===== config.mk =====
export PLATFORM = ihp-sg13g2
export DESIGN_NAME = axil_to_pcie_mwr_flat
export DESIGN_NICKNAME = d
export VERILOG_FILES = /design/src/rtl/axil_to_pcie_mwr_if.sv /design/src/rtl/axil_to_pcie_mwr.sv /design/src/flat_wrapper.sv
export SDC_FILE = /design/constraint.sdc
export NUM_CORES = 1
export LEC_CHECK = 0
export ABC_CLOCK_PERIOD_IN_PS = 1300
export BUFFER_PORTS_ARGS = -buffer_cell sg13g2_buf_2
export CAP_MARGIN = 20
export CORE_UTILIZATION = 50
export DETAILED_ROUTE_END_ITERATION = 10
export GPL_TIMING_DRIVEN = 0
export PLACE_DENSITY = 0.82
export SYNTH_ARGS = -nofsm -noshare
export SYNTH_HDL_FRONTEND = slang
export SYNTH_SLANG_ARGS = --single-unit

===== constraint.sdc =====
create_clock -name clk -period 1.3 [get_ports clk]
set_input_delay 0.26 -clock clk [delete_from_list [all_inputs] [get_ports clk]]
set_output_delay 0.26 -clock clk [all_outputs]
set_load 0.01 [all_outputs]

===== src/rtl/axil_to_pcie_mwr_if.sv =====
// AXI4-Lite slave bus plus 7-series TX AXIS stream for the MWr bridge.
// slave = bridge side, master = fabric/core side.
interface axil_to_pcie_mwr_if;
    logic [31:0] s_axi_awaddr;
    logic        s_axi_awvalid;
    logic        s_axi_awready;
    logic [31:0] s_axi_wdata;
    logic [3:0]  s_axi_wstrb;
    logic        s_axi_wvalid;
    logic        s_axi_wready;
    logic [1:0]  s_axi_bresp;
    logic        s_axi_bvalid;
    logic        s_axi_bready;
    logic [31:0] s_axi_araddr;
    logic        s_axi_arvalid;
    logic        s_axi_arready;
    logic [31:0] s_axi_rdata;
    logic [1:0]  s_axi_rresp;
    logic        s_axi_rvalid;
    logic        s_axi_rready;
    logic [63:0] m_axis_tx_tdata;
    logic [7:0]  m_axis_tx_tkeep;
    logic        m_axis_tx_tlast;
    logic        m_axis_tx_tvalid;
    logic [3:0]  m_axis_tx_tuser;
    logic        m_axis_tx_tready;

    modport slave (
        input  s_axi_awaddr, s_axi_awvalid, s_axi_wdata, s_axi_wstrb, s_axi_wvalid,
               s_axi_bready, s_axi_araddr, s_axi_arvalid, s_axi_rready, m_axis_tx_tready,
        output s_axi_awready, s_axi_wready, s_axi_bresp, s_axi_bvalid,
               s_axi_arready, s_axi_rdata, s_axi_rresp, s_axi_rvalid,
               m_axis_tx_tdata, m_axis_tx_tkeep, m_axis_tx_tlast, m_axis_tx_tvalid, m_axis_tx_tuser
    );

    modport master (
        output s_axi_awaddr, s_axi_awvalid, s_axi_wdata, s_axi_wstrb, s_axi_wvalid,
               s_axi_bready, s_axi_araddr, s_axi_arvalid, s_axi_rready, m_axis_tx_tready,
        input  s_axi_awready, s_axi_wready, s_axi_bresp, s_axi_bvalid,
               s_axi_arready, s_axi_rdata, s_axi_rresp, s_axi_rvalid,
               m_axis_tx_tdata, m_axis_tx_tkeep, m_axis_tx_tlast, m_axis_tx_tvalid, m_axis_tx_tuser
    );
endinterface


===== src/rtl/axil_to_pcie_mwr.sv =====
// AXI4-Lite write -> 1-DW MWr32 TLP on the 64-bit 7-series TX AXIS.
// One write outstanding; reads are refused with SLVERR.
module axil_to_pcie_mwr #(
    parameter int WIN_BITS = 20
) (
    input  logic                  clk,
    input  logic                  rst_n,
    input  logic [15:0]           cfg_completer_id,
    input  logic                  cfg_bus_master_en,
    input  logic [31:0]           win_base,
    axil_to_pcie_mwr_if.slave     bus,
    output logic [15:0]           tlp_count,
    output logic                  busy
);
    typedef enum logic [1:0] {IDLE, HDR, DAT, RESP} state_t;

    state_t                  state;
    logic                    aw_lat, w_lat;
    logic                    awready, wready, bvalid;
    logic [1:0]              bresp;
    logic [WIN_BITS-1:2]     awaddr_q;
    logic [31:0]             wdata_q;
    logic [3:0]              wstrb_q;
    logic                    tvalid, tlast;
    logic [63:0]             tdata;
    logic                    arready, rvalid;
    logic [1:0]              rresp;

    always_ff @(posedge clk) begin
        if (!rst_n) begin
            state     <= IDLE;
            aw_lat    <= 1'b0;
            w_lat     <= 1'b0;
            awready   <= 1'b0;
            wready    <= 1'b0;
            bvalid    <= 1'b0;
            bresp     <= 2'b00;
            awaddr_q  <= '0;
            wdata_q   <= '0;
            wstrb_q   <= '0;
            tvalid    <= 1'b0;
            tlast     <= 1'b0;
            tdata     <= '0;
            tlp_count <= '0;
        end else begin
            case (state)
                IDLE: begin
                    if (bus.s_axi_awvalid && awready) begin
                        aw_lat   <= 1'b1;
                        awready  <= 1'b0;
                        awaddr_q <= bus.s_axi_awaddr[WIN_BITS-1:2];
                    end else if (!aw_lat) begin
                        awready  <= 1'b1;
                    end
                    if (bus.s_axi_wvalid && wready) begin
                        w_lat   <= 1'b1;
                        wready  <= 1'b0;
                        wdata_q <= bus.s_axi_wdata;
                        wstrb_q <= bus.s_axi_wstrb;
                    end else if (!w_lat) begin
                        wready  <= 1'b1;
                    end
                    // Decision is taken the cycle after both halves are held.
                    if (aw_lat && w_lat) begin
                        if (!cfg_bus_master_en) begin
                            state  <= RESP;
                            bvalid <= 1'b1;
                            bresp  <= 2'b10;
                        end else if (wstrb_q == 4'h0) begin
                            state  <= RESP;
                            bvalid <= 1'b1;
                            bresp  <= 2'b00;
                        end else begin
                            state  <= HDR;
                            tvalid <= 1'b1;
                            tlast  <= 1'b0;
                            tdata  <= {cfg_completer_id, 8'h00, 4'h0, wstrb_q, 32'h4000_0001};
                        end
                    end
                end
                HDR: begin
                    if (bus.m_axis_tx_tready) begin
                        state <= DAT;
                        tlast <= 1'b1;
                        tdata <= {wdata_q, win_base[31:WIN_BITS], awaddr_q, 2'b00};
                    end
                end
                DAT: begin
                    if (bus.m_axis_tx_tready) begin
                        state     <= RESP;
                        tvalid    <= 1'b0;
                        tlast     <= 1'b0;
                        tlp_count <= tlp_count + 16'd1;
                        bvalid    <= 1'b1;
                        bresp     <= 2'b00;
                    end
                end
                RESP: begin
                    if (bus.s_axi_bready) begin
                        state   <= IDLE;
                        bvalid  <= 1'b0;
                        aw_lat  <= 1'b0;
                        w_lat   <= 1'b0;
                        awready <= 1'b1;
                        wready  <= 1'b1;
                    end
                end
                default: state <= IDLE;
            endcase
        end
    end

    // Read side never touches the write FSM.
    always_ff @(posedge clk) begin
        if (!rst_n) begin
            arready <= 1'b0;
            rvalid  <= 1'b0;
            rresp   <= 2'b00;
        end else if (bus.s_axi_arvalid && arready) begin
            arready <= 1'b0;
            rvalid  <= 1'b1;
            rresp   <= 2'b10;
        end else if (rvalid && bus.s_axi_rready) begin
            rvalid  <= 1'b0;
            arready <= 1'b1;
        end else if (!rvalid) begin
            arready <= 1'b1;
        end
    end

    assign busy                 = (state != IDLE);
    assign bus.s_axi_awready    = awready;
    assign bus.s_axi_wready     = wready;
    assign bus.s_axi_bvalid     = bvalid;
    assign bus.s_axi_bresp      = bresp;
    assign bus.s_axi_arready    = arready;
    assign bus.s_axi_rvalid     = rvalid;
    assign bus.s_axi_rresp      = rresp;
    assign bus.s_axi_rdata      = 32'h0;
    assign bus.m_axis_tx_tvalid = tvalid;
    assign bus.m_axis_tx_tlast  = tlast;
    assign bus.m_axis_tx_tdata  = tdata;
    assign bus.m_axis_tx_tkeep  = 8'hFF;
    assign bus.m_axis_tx_tuser  = 4'h0;

    logic unused_ok;
    assign unused_ok = ^{bus.s_axi_araddr, bus.s_axi_awaddr[31:WIN_BITS],
                         bus.s_axi_awaddr[1:0], win_base[WIN_BITS-1:0]};
endmodule


===== src/flat_wrapper.sv =====
// flat-port wrapper written by rule: the top's interface ports become plain ports
module axil_to_pcie_mwr_flat 
#(
    parameter int WIN_BITS = 20
)
  (clk, rst_n, cfg_completer_id, cfg_bus_master_en, win_base, tlp_count, busy, bus_s_axi_awaddr, bus_s_axi_awvalid, bus_s_axi_wdata, bus_s_axi_wstrb, bus_s_axi_wvalid, bus_s_axi_bready, bus_s_axi_araddr, bus_s_axi_arvalid, bus_s_axi_rready, bus_m_axis_tx_tready, bus_s_axi_awready, bus_s_axi_wready, bus_s_axi_bresp, bus_s_axi_bvalid, bus_s_axi_arready, bus_s_axi_rdata, bus_s_axi_rresp, bus_s_axi_rvalid, bus_m_axis_tx_tdata, bus_m_axis_tx_tkeep, bus_m_axis_tx_tlast, bus_m_axis_tx_tvalid, bus_m_axis_tx_tuser);
  axil_to_pcie_mwr_if bus_i ();
  input  logic clk;
  input  logic rst_n;
  input  logic [15:0] cfg_completer_id;
  input  logic cfg_bus_master_en;
  input  logic [31:0] win_base;
  output logic [15:0] tlp_count;
  output logic busy;
  input wire logic [$bits(bus_i.s_axi_awaddr)-1:0] bus_s_axi_awaddr;
  input wire logic [$bits(bus_i.s_axi_awvalid)-1:0] bus_s_axi_awvalid;
  input wire logic [$bits(bus_i.s_axi_wdata)-1:0] bus_s_axi_wdata;
  input wire logic [$bits(bus_i.s_axi_wstrb)-1:0] bus_s_axi_wstrb;
  input wire logic [$bits(bus_i.s_axi_wvalid)-1:0] bus_s_axi_wvalid;
  input wire logic [$bits(bus_i.s_axi_bready)-1:0] bus_s_axi_bready;
  input wire logic [$bits(bus_i.s_axi_araddr)-1:0] bus_s_axi_araddr;
  input wire logic [$bits(bus_i.s_axi_arvalid)-1:0] bus_s_axi_arvalid;
  input wire logic [$bits(bus_i.s_axi_rready)-1:0] bus_s_axi_rready;
  input wire logic [$bits(bus_i.m_axis_tx_tready)-1:0] bus_m_axis_tx_tready;
  output wire logic [$bits(bus_i.s_axi_awready)-1:0] bus_s_axi_awready;
  output wire logic [$bits(bus_i.s_axi_wready)-1:0] bus_s_axi_wready;
  output wire logic [$bits(bus_i.s_axi_bresp)-1:0] bus_s_axi_bresp;
  output wire logic [$bits(bus_i.s_axi_bvalid)-1:0] bus_s_axi_bvalid;
  output wire logic [$bits(bus_i.s_axi_arready)-1:0] bus_s_axi_arready;
  output wire logic [$bits(bus_i.s_axi_rdata)-1:0] bus_s_axi_rdata;
  output wire logic [$bits(bus_i.s_axi_rresp)-1:0] bus_s_axi_rresp;
  output wire logic [$bits(bus_i.s_axi_rvalid)-1:0] bus_s_axi_rvalid;
  output wire logic [$bits(bus_i.m_axis_tx_tdata)-1:0] bus_m_axis_tx_tdata;
  output wire logic [$bits(bus_i.m_axis_tx_tkeep)-1:0] bus_m_axis_tx_tkeep;
  output wire logic [$bits(bus_i.m_axis_tx_tlast)-1:0] bus_m_axis_tx_tlast;
  output wire logic [$bits(bus_i.m_axis_tx_tvalid)-1:0] bus_m_axis_tx_tvalid;
  output wire logic [$bits(bus_i.m_axis_tx_tuser)-1:0] bus_m_axis_tx_tuser;
  assign bus_i.s_axi_awaddr = bus_s_axi_awaddr;
  assign bus_i.s_axi_awvalid = bus_s_axi_awvalid;
  assign bus_i.s_axi_wdata = bus_s_axi_wdata;
  assign bus_i.s_axi_wstrb = bus_s_axi_wstrb;
  assign bus_i.s_axi_wvalid = bus_s_axi_wvalid;
  assign bus_i.s_axi_bready = bus_s_axi_bready;
  assign bus_i.s_axi_araddr = bus_s_axi_araddr;
  assign bus_i.s_axi_arvalid = bus_s_axi_arvalid;
  assign bus_i.s_axi_rready = bus_s_axi_rready;
  assign bus_i.m_axis_tx_tready = bus_m_axis_tx_tready;
  assign bus_s_axi_awready = bus_i.s_axi_awready;
  assign bus_s_axi_wready = bus_i.s_axi_wready;
  assign bus_s_axi_bresp = bus_i.s_axi_bresp;
  assign bus_s_axi_bvalid = bus_i.s_axi_bvalid;
  assign bus_s_axi_arready = bus_i.s_axi_arready;
  assign bus_s_axi_rdata = bus_i.s_axi_rdata;
  assign bus_s_axi_rresp = bus_i.s_axi_rresp;
  assign bus_s_axi_rvalid = bus_i.s_axi_rvalid;
  assign bus_m_axis_tx_tdata = bus_i.m_axis_tx_tdata;
  assign bus_m_axis_tx_tkeep = bus_i.m_axis_tx_tkeep;
  assign bus_m_axis_tx_tlast = bus_i.m_axis_tx_tlast;
  assign bus_m_axis_tx_tvalid = bus_i.m_axis_tx_tvalid;
  assign bus_m_axis_tx_tuser = bus_i.m_axis_tx_tuser;
  axil_to_pcie_mwr #(.WIN_BITS(WIN_BITS)) u_core (.clk(clk), .rst_n(rst_n), .cfg_completer_id(cfg_completer_id), .cfg_bus_master_en(cfg_bus_master_en), .win_base(win_base), .bus(bus_i), .tlp_count(tlp_count), .busy(busy));
endmodule

==> out/metrics.yaml, run 1 <==
run_status:
  status: "finished with violations"
  failed_checks: "fanout limit"
die:
  taps: 0
  dieArea_mm2: 0.0375
  initial_core_util: 0.514
  io_pins: 293
  fp.coreArea_mm2: 0.0245
  fp.dieW_um: 194
  rows: 41
  die_h_um: 194
worst_setup_path:
  end_kind: "flop"
  path_class: "flop to flop"
  critPathMaxStageDelay_ns: 0.20
  crit_arrival_ns: 1.48
  start_kind: "flop"
  r2r_slack_ns: 0.04
  cp_cell_sequence: "buf_8 > buf_16 > nand3b_1 > nor3_2 > o21ai_1 > buf_4 > buf_8 > a221oi_1"
  cp_common_cell: "buf_8"
  crit_required_ns: 1.52
  cp_max_fo: 8
  critPathBufInv: 4
  cpLargestDelayFamily: "buffers and inverters"
  cpMaxStageDelayCell: "dfrbpq_2"
clock_tree:
  path_clk_slew_ns: 0.03
  ctsLongestPathBuffers: 3
  clock-root-buffer: "buf_8"
  clock_latency_ns: 0.37
  cts.htree.levels: 5
  cts-buffers-inserted: 49
  numClockSinks: 146
  cts_tree: "built"
placed_design:
  place_area_mm2: 0.0159
  gp_congestion: 0.552
  place_hpwl_um: 23900
  portBuffers: 178
sta:
  maxSlewViolCount: 0
  hold_viol_final: 0
  clock-skew-final_ns: 0.00311
  worst_pin_slew_ns: 0.251
  holdWs_ns: 0.0498
  slew-limit-headroom: 0.900
  max_freq_mhz: 791
  rsz0062_at_grt: "true"
  finalCritPeriodShare: 0.972
  drv_fanout: 1
  setup_viol: 0
  fin_crit_ns: 1.26
yosys:
  synth_seq_cells: 146
  syn-instance-count: 756
  netlist_area_mm2: 0.0126
  syn_avg_cell_area_um2: 16.6
  synthFlopType: "dfrbpq_1"
  synth_cell_types: 32
  synth-seq-area-share: 0.569
  yosys_warnings: 1
power:
  p_clk_frac: 0.420
  power_density_mw_per_mm2: 693
  peakVddDrop_v: 0.0250
  p_int_uw: 10500
  swShare: 0.172
  leakage_uw: 0.524
  p_switching_uw: 2170
  seqPwrFrac: 0.506
  pwr-share-comb: 0.074
cells_and_area:
  antennaDiodeCount: 0
  fin_area_mm2: 0.0182
  drive_above_1_share: 0.235
  area_growth_pct: 44.9
  nets: 1423
drt:
  vias: 6353
  drt_iter0_drc: 430
  routed_via_density: 4.97
  post_drt_wl_per_cell_um: 24.1
  antenna_left: 0
  drc_errors: 0
  dr.pass1.iters: 4
  wl_um: 30800
grt:
  grt_usage: 0.107
  overflow: 0
  grt_max_degree: 17
  grt_pass1_vias: 6566
  grt_pass1_wl_um: 45500
  antenna_found_initial: 0
hold_path:
  min_path_type: "input pin to flop"
job:
  maxCapViolations: 0
==> final timing paths <==
path,start,to,cells past startpoint
min,win_base[22],u_core.bus.m_axis_tx_tdata[22],3
max,u_core.state[0],u_core.bus.m_axis_tx_tdata[35],8
min reg2reg,u_core.wdata_q[8],u_core.bus.m_axis_tx_tdata[40],2
max reg2reg,u_core.state[0],u_core.bus.m_axis_tx_tdata[35],8
==> stage by stage <==
step | cells | TNS, ns | utilization | power, uW | setup WS, ns
2_1_floorplan | 947 | 0 | - | 6920 | 0.200
3_3_place_gp | 1125 | -0.111 | 0.636 | 7170 | -0.0460
3_5_place_dp | 1173 | -26.17 | 0.651 | 7240 | -0.385
4_1_cts | 1266 | -0.0940 | 0.729 | 12600 | -0.0298
5_1_grt | 1278 | -0.378 | 0.745 | 13000 | -0.0586
6_report | 1278 | 0 | 0.745 | 12600 | 0.0358
==> logic make-up (layout without fill, tap and decap cells) <==
logic type | count (synthesis) | count (layout) | share of synthesized area
compound gates | 153 | 153 | 0.121
flops | 146 | 146 | 0.569
xor+xnor | 7 | 7 | 0.00808
other cells | 2 | 193 | 0.00115
mux | 23 | 23 | 0.0332
buf+inv | 136 | 467 | 0.0794
simple gates | 289 | 289 | 0.188
==> placed cells by master, fill, tap and decap left out <==
master	n
inv_2	1
nand2_2	1
a221oi_1	22
xnor2_1	7
buf_4	7
dfrbpq_1	142
nor2_2	1
tielo	39
buf_1	137
or4_1	2
nor3_2	3
nand2b_1	56
nand3b_1	5
a21o_1	2
o21ai_1	56
nand2_1	149
dfrbpq_2	4
nor2b_1	1
nor2_1	40
or2_1	1
buf_8	51
buf_16	17
and2_2	1
a21oi_2	6
tiehi	154
or3_1	4
inv_1	47
nor4_1	1
buf_2	207
nand4_1	5
nand3_1	4
a21oi_1	65
and2_1	6
mux2_1	23
a22oi_1	2
nor3_1	5
nor4_2	1
and3_1	3
==> cells in the mapped netlist, drive strengths merged, types with 2 or more instances <==
master	instances	area share
nand4	5	0.0043
or3	4	0.0040
dfrbpq	146	0.57
o21ai	56	0.040
a21o	2	0.0020
buf	102	0.065
and3	3	0.0030
nand3	4	0.0029
a22oi	2	0.0017
nand2b	56	0.040
nand3b	5	0.0050
nor3	8	0.0069
a21oi	71	0.052
nand2	150	0.087
xnor2	7	0.0081
or4	2	0.0023
nor2	41	0.024
and2	7	0.0050
mux2	23	0.033
inv	34	0.015
nor4	2	0.0026
a221oi	22	0.025
==> tightest hold or removal path: cells and delay by family <==
kind                   cells  cell delay (ns)
buffers and inverters      1             0.06
AO/OA/AOI/OAI              1             0.04
AND/OR/NAND/NOR            1             0.03
==> flip-flops by register name, indices dropped and copies added, names as in the netlist, 2 cells and up <==
name / flops
u_core.awaddr_q: 18
u_core.wdata_q: 32
u_core.wstrb_q: 4
u_core.state: 2
u_core.tlp_count: 16
u_core.bus.m_axis_tx_tdata: 63
==> per-layer routing <==
layer | vias up | GRT usage | routed length [um]
Metal1 | 3413 | - | -
Metal2 | 2808 | 0.278 | 17000
Metal3 | 132 | 0.163 | 13000
Metal4 | 0 | 0 | 911
Metal5 | - | 0 | 0
==> cell type report <==
| cell class | instances | area, um^2 |
|---|---|---|
| buffer | 101 | 835 |
| clock buffer | 49 | 1500 |
| clock inverter | 14 | 76.2 |
| fill | 1081 | 6250 |
| inverter | 34 | 187 |
| multi-input combinational | 472 | 4450 |
| sequential | 146 | 7160 |
| tie | 193 | 1400 |
| timing repair buffer | 269 | 2610 |
==> power groups by stage <==
| stage | sequential (uW) | clock (uW) | combinational, uW |
|---|---|---|---|
| floorplan | 6420 | 0 | 494 |
| global placement | 6420 | 0 | 750 |
| detailed placement | 6430 | 0 | 810 |
| CTS | 6380 | 5340 | 844 |
| global route | 6400 | 5570 | 1030 |
| finish | 6380 | 5310 | 933 |
==> repair_timing <==
action                     CTS  global route
setup endpoints to repair  113           117
hold buffers                 0             0
setup buffers               31            23
gates resized for setup     36            53
gates cloned                 0             0
pin swaps                   12            29
Power figures use the tool's default switching activity.
==> run 2: changes to the inputs <==
- SETUP_SLACK_MARGIN: default -> 0.15
==> run 2 against run 1 <==
The run ends with fanout limit, setup timing unresolved. Clock skew is 0.0030 ns higher. Final cell count is 2.3% higher. Total power is 3.0% higher. Setup slack worse by 0.21 ns. First-iteration DRC count is 3.5% lower. Count of clock-buffer cells in the layout stayed put. Utilization is 6.8 points higher. Non-clock buffer count is 29 higher. Flip-flop and latch count stayed put. Sequential share of layout area is 3.3 points lower. Maximum frequency is 14% lower. Die area stayed put. Largest power group unchanged. Highest routed layer unchanged.
==> out/metrics.yaml, run 2 (synthesis gave the netlist of run 1 again) <==
sta:
  drv_fanout: 1  # unchanged
  final.setup.worst_slack_ns: -0.169  # -0.205 ns
  maxSlewViolCount: 0  # unchanged
  holdWs_ns: 0.0484  # -0.00138 ns
  setup_tns_ns: -5.04  # -5.04 ns
  hold_viol_final: 0  # unchanged
  worst_pin_slew_ns: 0.269  # +0.0187 ns
  fin_crit_ns: 1.47  # +0.205 ns
  finalCritPeriodShare: 1.13  # +0.158
  setup_viol: 75  # +75
  clock-skew-final_ns: 0.00613  # +0.00302 ns
  max_freq_mhz: 681  # -14%
  slew-limit-headroom: 0.893  # -0.00744
  rsz0062_at_grt: "true"
die:
  dieArea_mm2: 0.0375  # unchanged
  initial_core_util: 0.514  # unchanged
  fp.dieW_um: 194  # unchanged
  taps: 0  # unchanged
  io_pins: 293  # unchanged
  fp.coreArea_mm2: 0.0245  # unchanged
  die_h_um: 194  # unchanged
  rows: 41  # unchanged
drt:
  dr.pass1.iters: 4  # unchanged
  routed_via_density: 5.19  # +4.3%
  drt_iter0_drc: 415  # -3.5%
  drc_errors: 0  # unchanged
  vias: 6778  # +6.7%
  post_drt_wl_per_cell_um: 26.4  # +9.4%
  wl_um: 34500  # +12%
  antenna_left: 0  # unchanged
clock_tree:
  ctsLongestPathBuffers: 3  # unchanged
  path_clk_slew_ns: 0.03  # about the same
  cts.htree.levels: 5  # unchanged
  cts_tree: "built"
  cts-buffers-inserted: 49  # unchanged
  clock-root-buffer: "buf_8"
  clock_latency_ns: 0.37  # about the same
  numClockSinks: 146  # unchanged
  hold_buffers: 0  # unchanged
worst_setup_path:
  end_kind: "flop"
  path_class: "flop to flop"
  crit_arrival_ns: 1.71  # +0.23 ns
  r2r_slack_ns: -0.17  # -0.21 ns
  cp_max_fo: 3  # -5
  start_kind: "flop"
  crit_required_ns: 1.54  # +0.02 ns
cells_and_area:
  seqCellArea_mm2: 0.00716  # about the same
  fillers: 894  # -17%
  nets: 1452  # +2.0%
  multiInputGateArea_mm2: 0.00479  # +7.6%
  fin_area_mm2: 0.0199  # +9.1%
  drive_above_1_share: 0.309  # +0.0744
  layout_commonest_cell: "buf_2"
  antennaDiodeCount: 0  # unchanged
  layout_common_cells: "204 x buf_2, 154 x tiehi, 141 x dfrbpq_1"
  area_growth_pct: 58.1
  largest_reg_flops: 63  # unchanged
placed_design:
  place_area_mm2: 0.0159  # unchanged
  place_hpwl_um: 23900  # unchanged
  gp_congestion: 0.552  # unchanged
  portBuffers: 178  # unchanged
power:
  leakage_uw: 0.481  # -8.3%
  peakVddDrop_v: 0.0116  # -53%
  power_density_mw_per_mm2: 654  # -5.6%
grt:
  grt_max_degree: 17  # unchanged
  grt_pass1_wl_um: 49800  # +9.4%
  overflow: 0  # unchanged
  antenna_found_initial: 0  # unchanged
  grt_usage: 0.118  # +0.0110
  grt_pass1_vias: 6911  # +5.3%
job:
  maxCapViolations: 0  # unchanged
run_status:
  failed_checks: "fanout limit, setup timing"
  status: "finished with violations"
hold_path:
  min_path_type: "input pin to flop"
==> run 2: stage by stage <==
stage                util  instances  total power, uW  setup slack (ns)
finish              0.812       1307            13000            -0.169
global route        0.812       1307            13400            -0.241
CTS                 0.795       1296            12900           -0.0317
detailed placement  0.651       1173             7240            -0.385
global placement    0.636       1125             7170           -0.0460
floorplan               -        947             6920             0.200
==> run 2: timing repair <==
item	in CTS	in global routing
setup buffers	60	11
pin swaps	122	42
gates resized for setup	196	57
endpoints found under the setup margin	135	139
==> run 2: cell type report <==
type / instances / share of cell area
flip-flops and latches: 146 / 0.360
clock buffers: 49 / 0.0757
clock inverters: 14 / 0.00383
multi-input cells: 472 / 0.241
repair buffers: 297 / 0.173
plain buffers: 102 / 0.0659
tie cells: 193 / 0.0705
inverters: 34 / 0.0100
==> run 2: power by group <==
| part | total, uW | switching, uW | internal (uW) |
|---|---|---|---|
| clock | 5310 | 1640 | 3680 |
| combinational | 1290 | 585 | 709 |
| sequential | 6390 | 68.7 | 6320 |
==> run 2: path summary, 6_finish.rpt <==
kind / startpoint / endpoint / cells after the start
hold reg to reg: u_core.wdata_q[8] / u_core.bus.m_axis_tx_tdata[40] / 2
hold / removal: win_base[22] / u_core.bus.m_axis_tx_tdata[22] / 3
setup reg to reg: u_core.state[0] / u_core.bus.m_axis_tx_tdata[0] / 14
setup / recovery: u_core.state[0] / u_core.bus.m_axis_tx_tdata[0] / 14
==> run 2: metal layers <==
| layer | share of wire | track usage | vias up | wire length [um] |
|---|---|---|---|---|
| Metal1 | - | - | 3485 | - |
| Metal2 | 0.54 | 0.311 | 3052 | 18800 |
| Metal3 | 0.40 | 0.169 | 241 | 13700 |
| Metal4 | 0.058 | 0.00889 | 0 | 1990 |
| Metal5 | 0 | 0 | - | 0 |
==> run 2: critical path, cell delays in order (launching register included) <==
cell,delay (ns)
dfrbpq_2,0.19
buf_8,0.08
buf_16,0.07
nand3b_1,0.13
buf_2,0.11
nor3_2,0.11
buf_1,0.10
buf_1,0.06
buf_1,0.07
buf_1,0.07
buf_1,0.06
buf_1,0.06
buf_2,0.08
a21oi_1,0.07
nor2_1,0.08
==> run 3: changes to the inputs <==
- PLACE_DENSITY: 0.82 -> 0.93
==> run 3 against run 2 <==
The run still ends with fanout limit, setup timing unresolved. Clock power grew 1%. Final cell count decreased by 1.4%. Worst hold slack barely moved. Sequential share of layout area rose by 1.3 points. Via count up 4.4%. Register-to-register slack better by 0.08 ns. First-iteration DRC count increased by 27%. Utilization down 2.8 points. Maximum frequency is 5.7% higher. Die area did not move. Combinational power is 9% lower. Critical endpoint is now u_core.bus.m_axis_tx_tvalid. Largest cell class unchanged. Largest power group unchanged.
==> out/metrics.yaml, run 3 (synthesis gave the netlist of run 1 again) <==
power:
  p_switching_uw: 2340  # +2.1%
  p_clk_frac: 0.415  # +0.006
  seqPwrFrac: 0.494  # +0.002
  p_int_uw: 10600  # -0.97%
  pwr-share-comb: 0.091  # -0.009
  leakage_uw: 0.511  # +6.2%
  swShare: 0.181  # +0.00444
  power_density_mw_per_mm2: 675  # +3.2%
  peakVddDrop_v: 0.0106  # -9.2%
sta:
  max_freq_mhz: 720  # +5.7%
  drv_fanout: 1  # unchanged
  maxSlewViolCount: 0  # unchanged
  worst_pin_slew_ns: 0.276  # +0.00619 ns
  rsz0062_at_grt: "true"
  hold_viol_final: 0  # unchanged
  fin_crit_ns: 1.39  # -0.0798 ns
  final.setup.worst_slack_ns: -0.0896  # +0.0798 ns
  finalCritPeriodShare: 1.07  # -0.0614
  setup_tns_ns: -0.411  # +4.63 ns
  setup_viol: 10  # -87%
  clock-skew-final_ns: 0.0154  # +0.00923 ns
  slew-limit-headroom: 0.890  # -0.00247
worst_setup_path:
  cpLargestDelayFamily: "buffers and inverters"
  start_kind: "flop"
  cp_max_fo: 4  # +1
  cpMaxStageDelayCell: "dfrbpq_2"
  end_kind: "flop"
  path_class: "flop to flop"
  rr_startpoint: "u_core.state[0]"
  crit_required_ns: 1.54  # about the same
  cp_common_cell: "buf_1"
  critical_path.startpoint: "u_core.state[0]"
  critPathMaxStageDelay_ns: 0.20  # about the same
  crit_arrival_ns: 1.63  # -0.08 ns
  critPathBufInv: 8  # -2
  cp_cell_sequence: "buf_8 > buf_16 > nand3b_1 > nor3_2 > buf_1 > buf_1 > buf_1 > buf_1 > buf_1 > buf_2 > a22oi_1 > nor2_1"
clock_tree:
  clock-root-buffer: "buf_8"
  cts.htree.levels: 5  # unchanged
  cts-buffers-inserted: 49  # unchanged
  cts_tree: "built"
  path_clk_slew_ns: 0.03  # about the same
  clock_latency_ns: 0.38  # about the same
  numClockSinks: 146  # unchanged
  hold_buffers: 0  # unchanged
  ctsLongestPathBuffers: 3  # unchanged
drt:
  antenna_left: 0  # unchanged
  vias: 7078  # +4.4%
  routed_via_density: 5.49  # +5.9%
  drt_iter0_drc: 527  # +27%
  dr.pass1.iters: 5  # +1
  post_drt_wl_per_cell_um: 28.2  # +6.7%
  wl_um: 36300  # +5.2%
  drc_errors: 0  # unchanged
job:
  maxCapViolations: 0  # unchanged
cells_and_area:
  layout_commonest_cell: "buf_2"
  seqCellArea_mm2: 0.00716  # about the same
  antennaDiodeCount: 0  # unchanged
  multiInputGateArea_mm2: 0.00458  # -4.5%
  fin_area_mm2: 0.0192  # -3.5%
  drive_above_1_share: 0.275  # -0.0337
  nets: 1434  # -1.2%
  largest_reg_flops: 63  # unchanged
  area_growth_pct: 52.5
  fillers: 921  # +3.0%
  layout_common_cells: "204 x buf_2, 154 x tiehi, 140 x nand2_1, 140 x dfrbpq_1, 121 x buf_1"
placed_design:
  place_hpwl_um: 24100  # +0.47%
  gp_congestion: 0.572  # +3.5%
  place_area_mm2: 0.0159  # unchanged
  portBuffers: 178  # unchanged
hold_path:
  min_path_type: "input pin to flop"
  hp-start: "win_base[31]"
run_status:
  failed_checks: "fanout limit, setup timing"
  status: "finished with violations"
grt:
  antenna_found_initial: 0  # unchanged
  overflow: 0  # unchanged
  grt_max_degree: 17  # unchanged
  grt_pass1_vias: 6913  # +0.029%
  grt_usage: 0.117  # -0.000998
  grt_pass1_wl_um: 49700  # -0.32%
die:
  rows: 41  # unchanged
  die_h_um: 194  # unchanged
  fp.dieW_um: 194  # unchanged
  taps: 0  # unchanged
  initial_core_util: 0.514  # unchanged
  io_pins: 293  # unchanged
  dieArea_mm2: 0.0375  # unchanged
  fp.coreArea_mm2: 0.0245  # unchanged
==> run 3: layout make-up <==
| class | count | share of cell area |
|---|---|---|
| sequential | 146 | 0.373 |
| inverter | 34 | 0.0100 |
| multi-input combinational | 472 | 0.239 |
| buffer | 102 | 0.0567 |
| tie | 193 | 0.0730 |
| clock buffer | 49 | 0.0784 |
| timing repair buffer | 279 | 0.166 |
| clock inverter | 14 | 0.00397 |
==> run 3: power by group through the flow <==
stage,sequential [uW],combinational (uW),clock (uW)
finish,6390,1180,5370
global route,6400,1260,5610
CTS,6390,1010,5320
detailed placement,6430,812,0
global placement,6420,748,0
floorplan,6420,494,0
==> run 3: worst paths after layout <==
path | endpoint | slack, ns | cells after the start
worst min register to register | u_core.bus.m_axis_tx_tdata[38] | 0.28 | 2
worst max register to register | u_core.bus.m_axis_tx_tvalid | -0.09 | 12
worst min-delay path | u_core.bus.m_axis_tx_tdata[31] | 0.05 | 3
worst max-delay path | u_core.bus.m_axis_tx_tvalid | -0.09 | 12
==> run 3: timing repair <==
| action | CTS | global route |
|---|---|---|
| setup buffers | 33 | 20 |
| pin swaps | 40 | 60 |
| resized for setup | 108 | 84 |
| endpoints found under the setup margin | 135 | 130 |
==> run 3: worst register-to-register path, stage by stage, from the launching register on <==
cell	delay (ns)
dfrbpq_2	0.20
buf_8	0.08
buf_16	0.07
nand3b_1	0.17
nor3_2	0.13
buf_1	0.10
buf_1	0.07
buf_1	0.07
buf_1	0.09
buf_1	0.08
buf_2	0.08
a22oi_1	0.06
nor2_1	0.06
==> run 3: layer usage <==
layer | wire length (um) | track usage
Metal5 | 28 | 0
Metal2 | 19500 | 0.301
Metal4 | 2920 | 0.00937
Metal3 | 13900 | 0.173
==> run 3: per-stage QoR <==
stage / hold slack (ns) / utilization / worst slack, ns / instances / total power (uW)
6_report: 0.0489 / 0.784 / -0.0896 / 1289 / 12900
5_1_grt: 0.00963 / 0.784 / -0.209 / 1289 / 13300
4_1_cts: 0.0310 / 0.756 / 0.0513 / 1269 / 12700
3_5_place_dp: 0.274 / 0.651 / -0.344 / 1173 / 7240
3_3_place_gp: 0.267 / 0.636 / -0.0516 / 1125 / 7170
2_1_floorplan: 0.263 / - / 0.200 / 947 / 6920
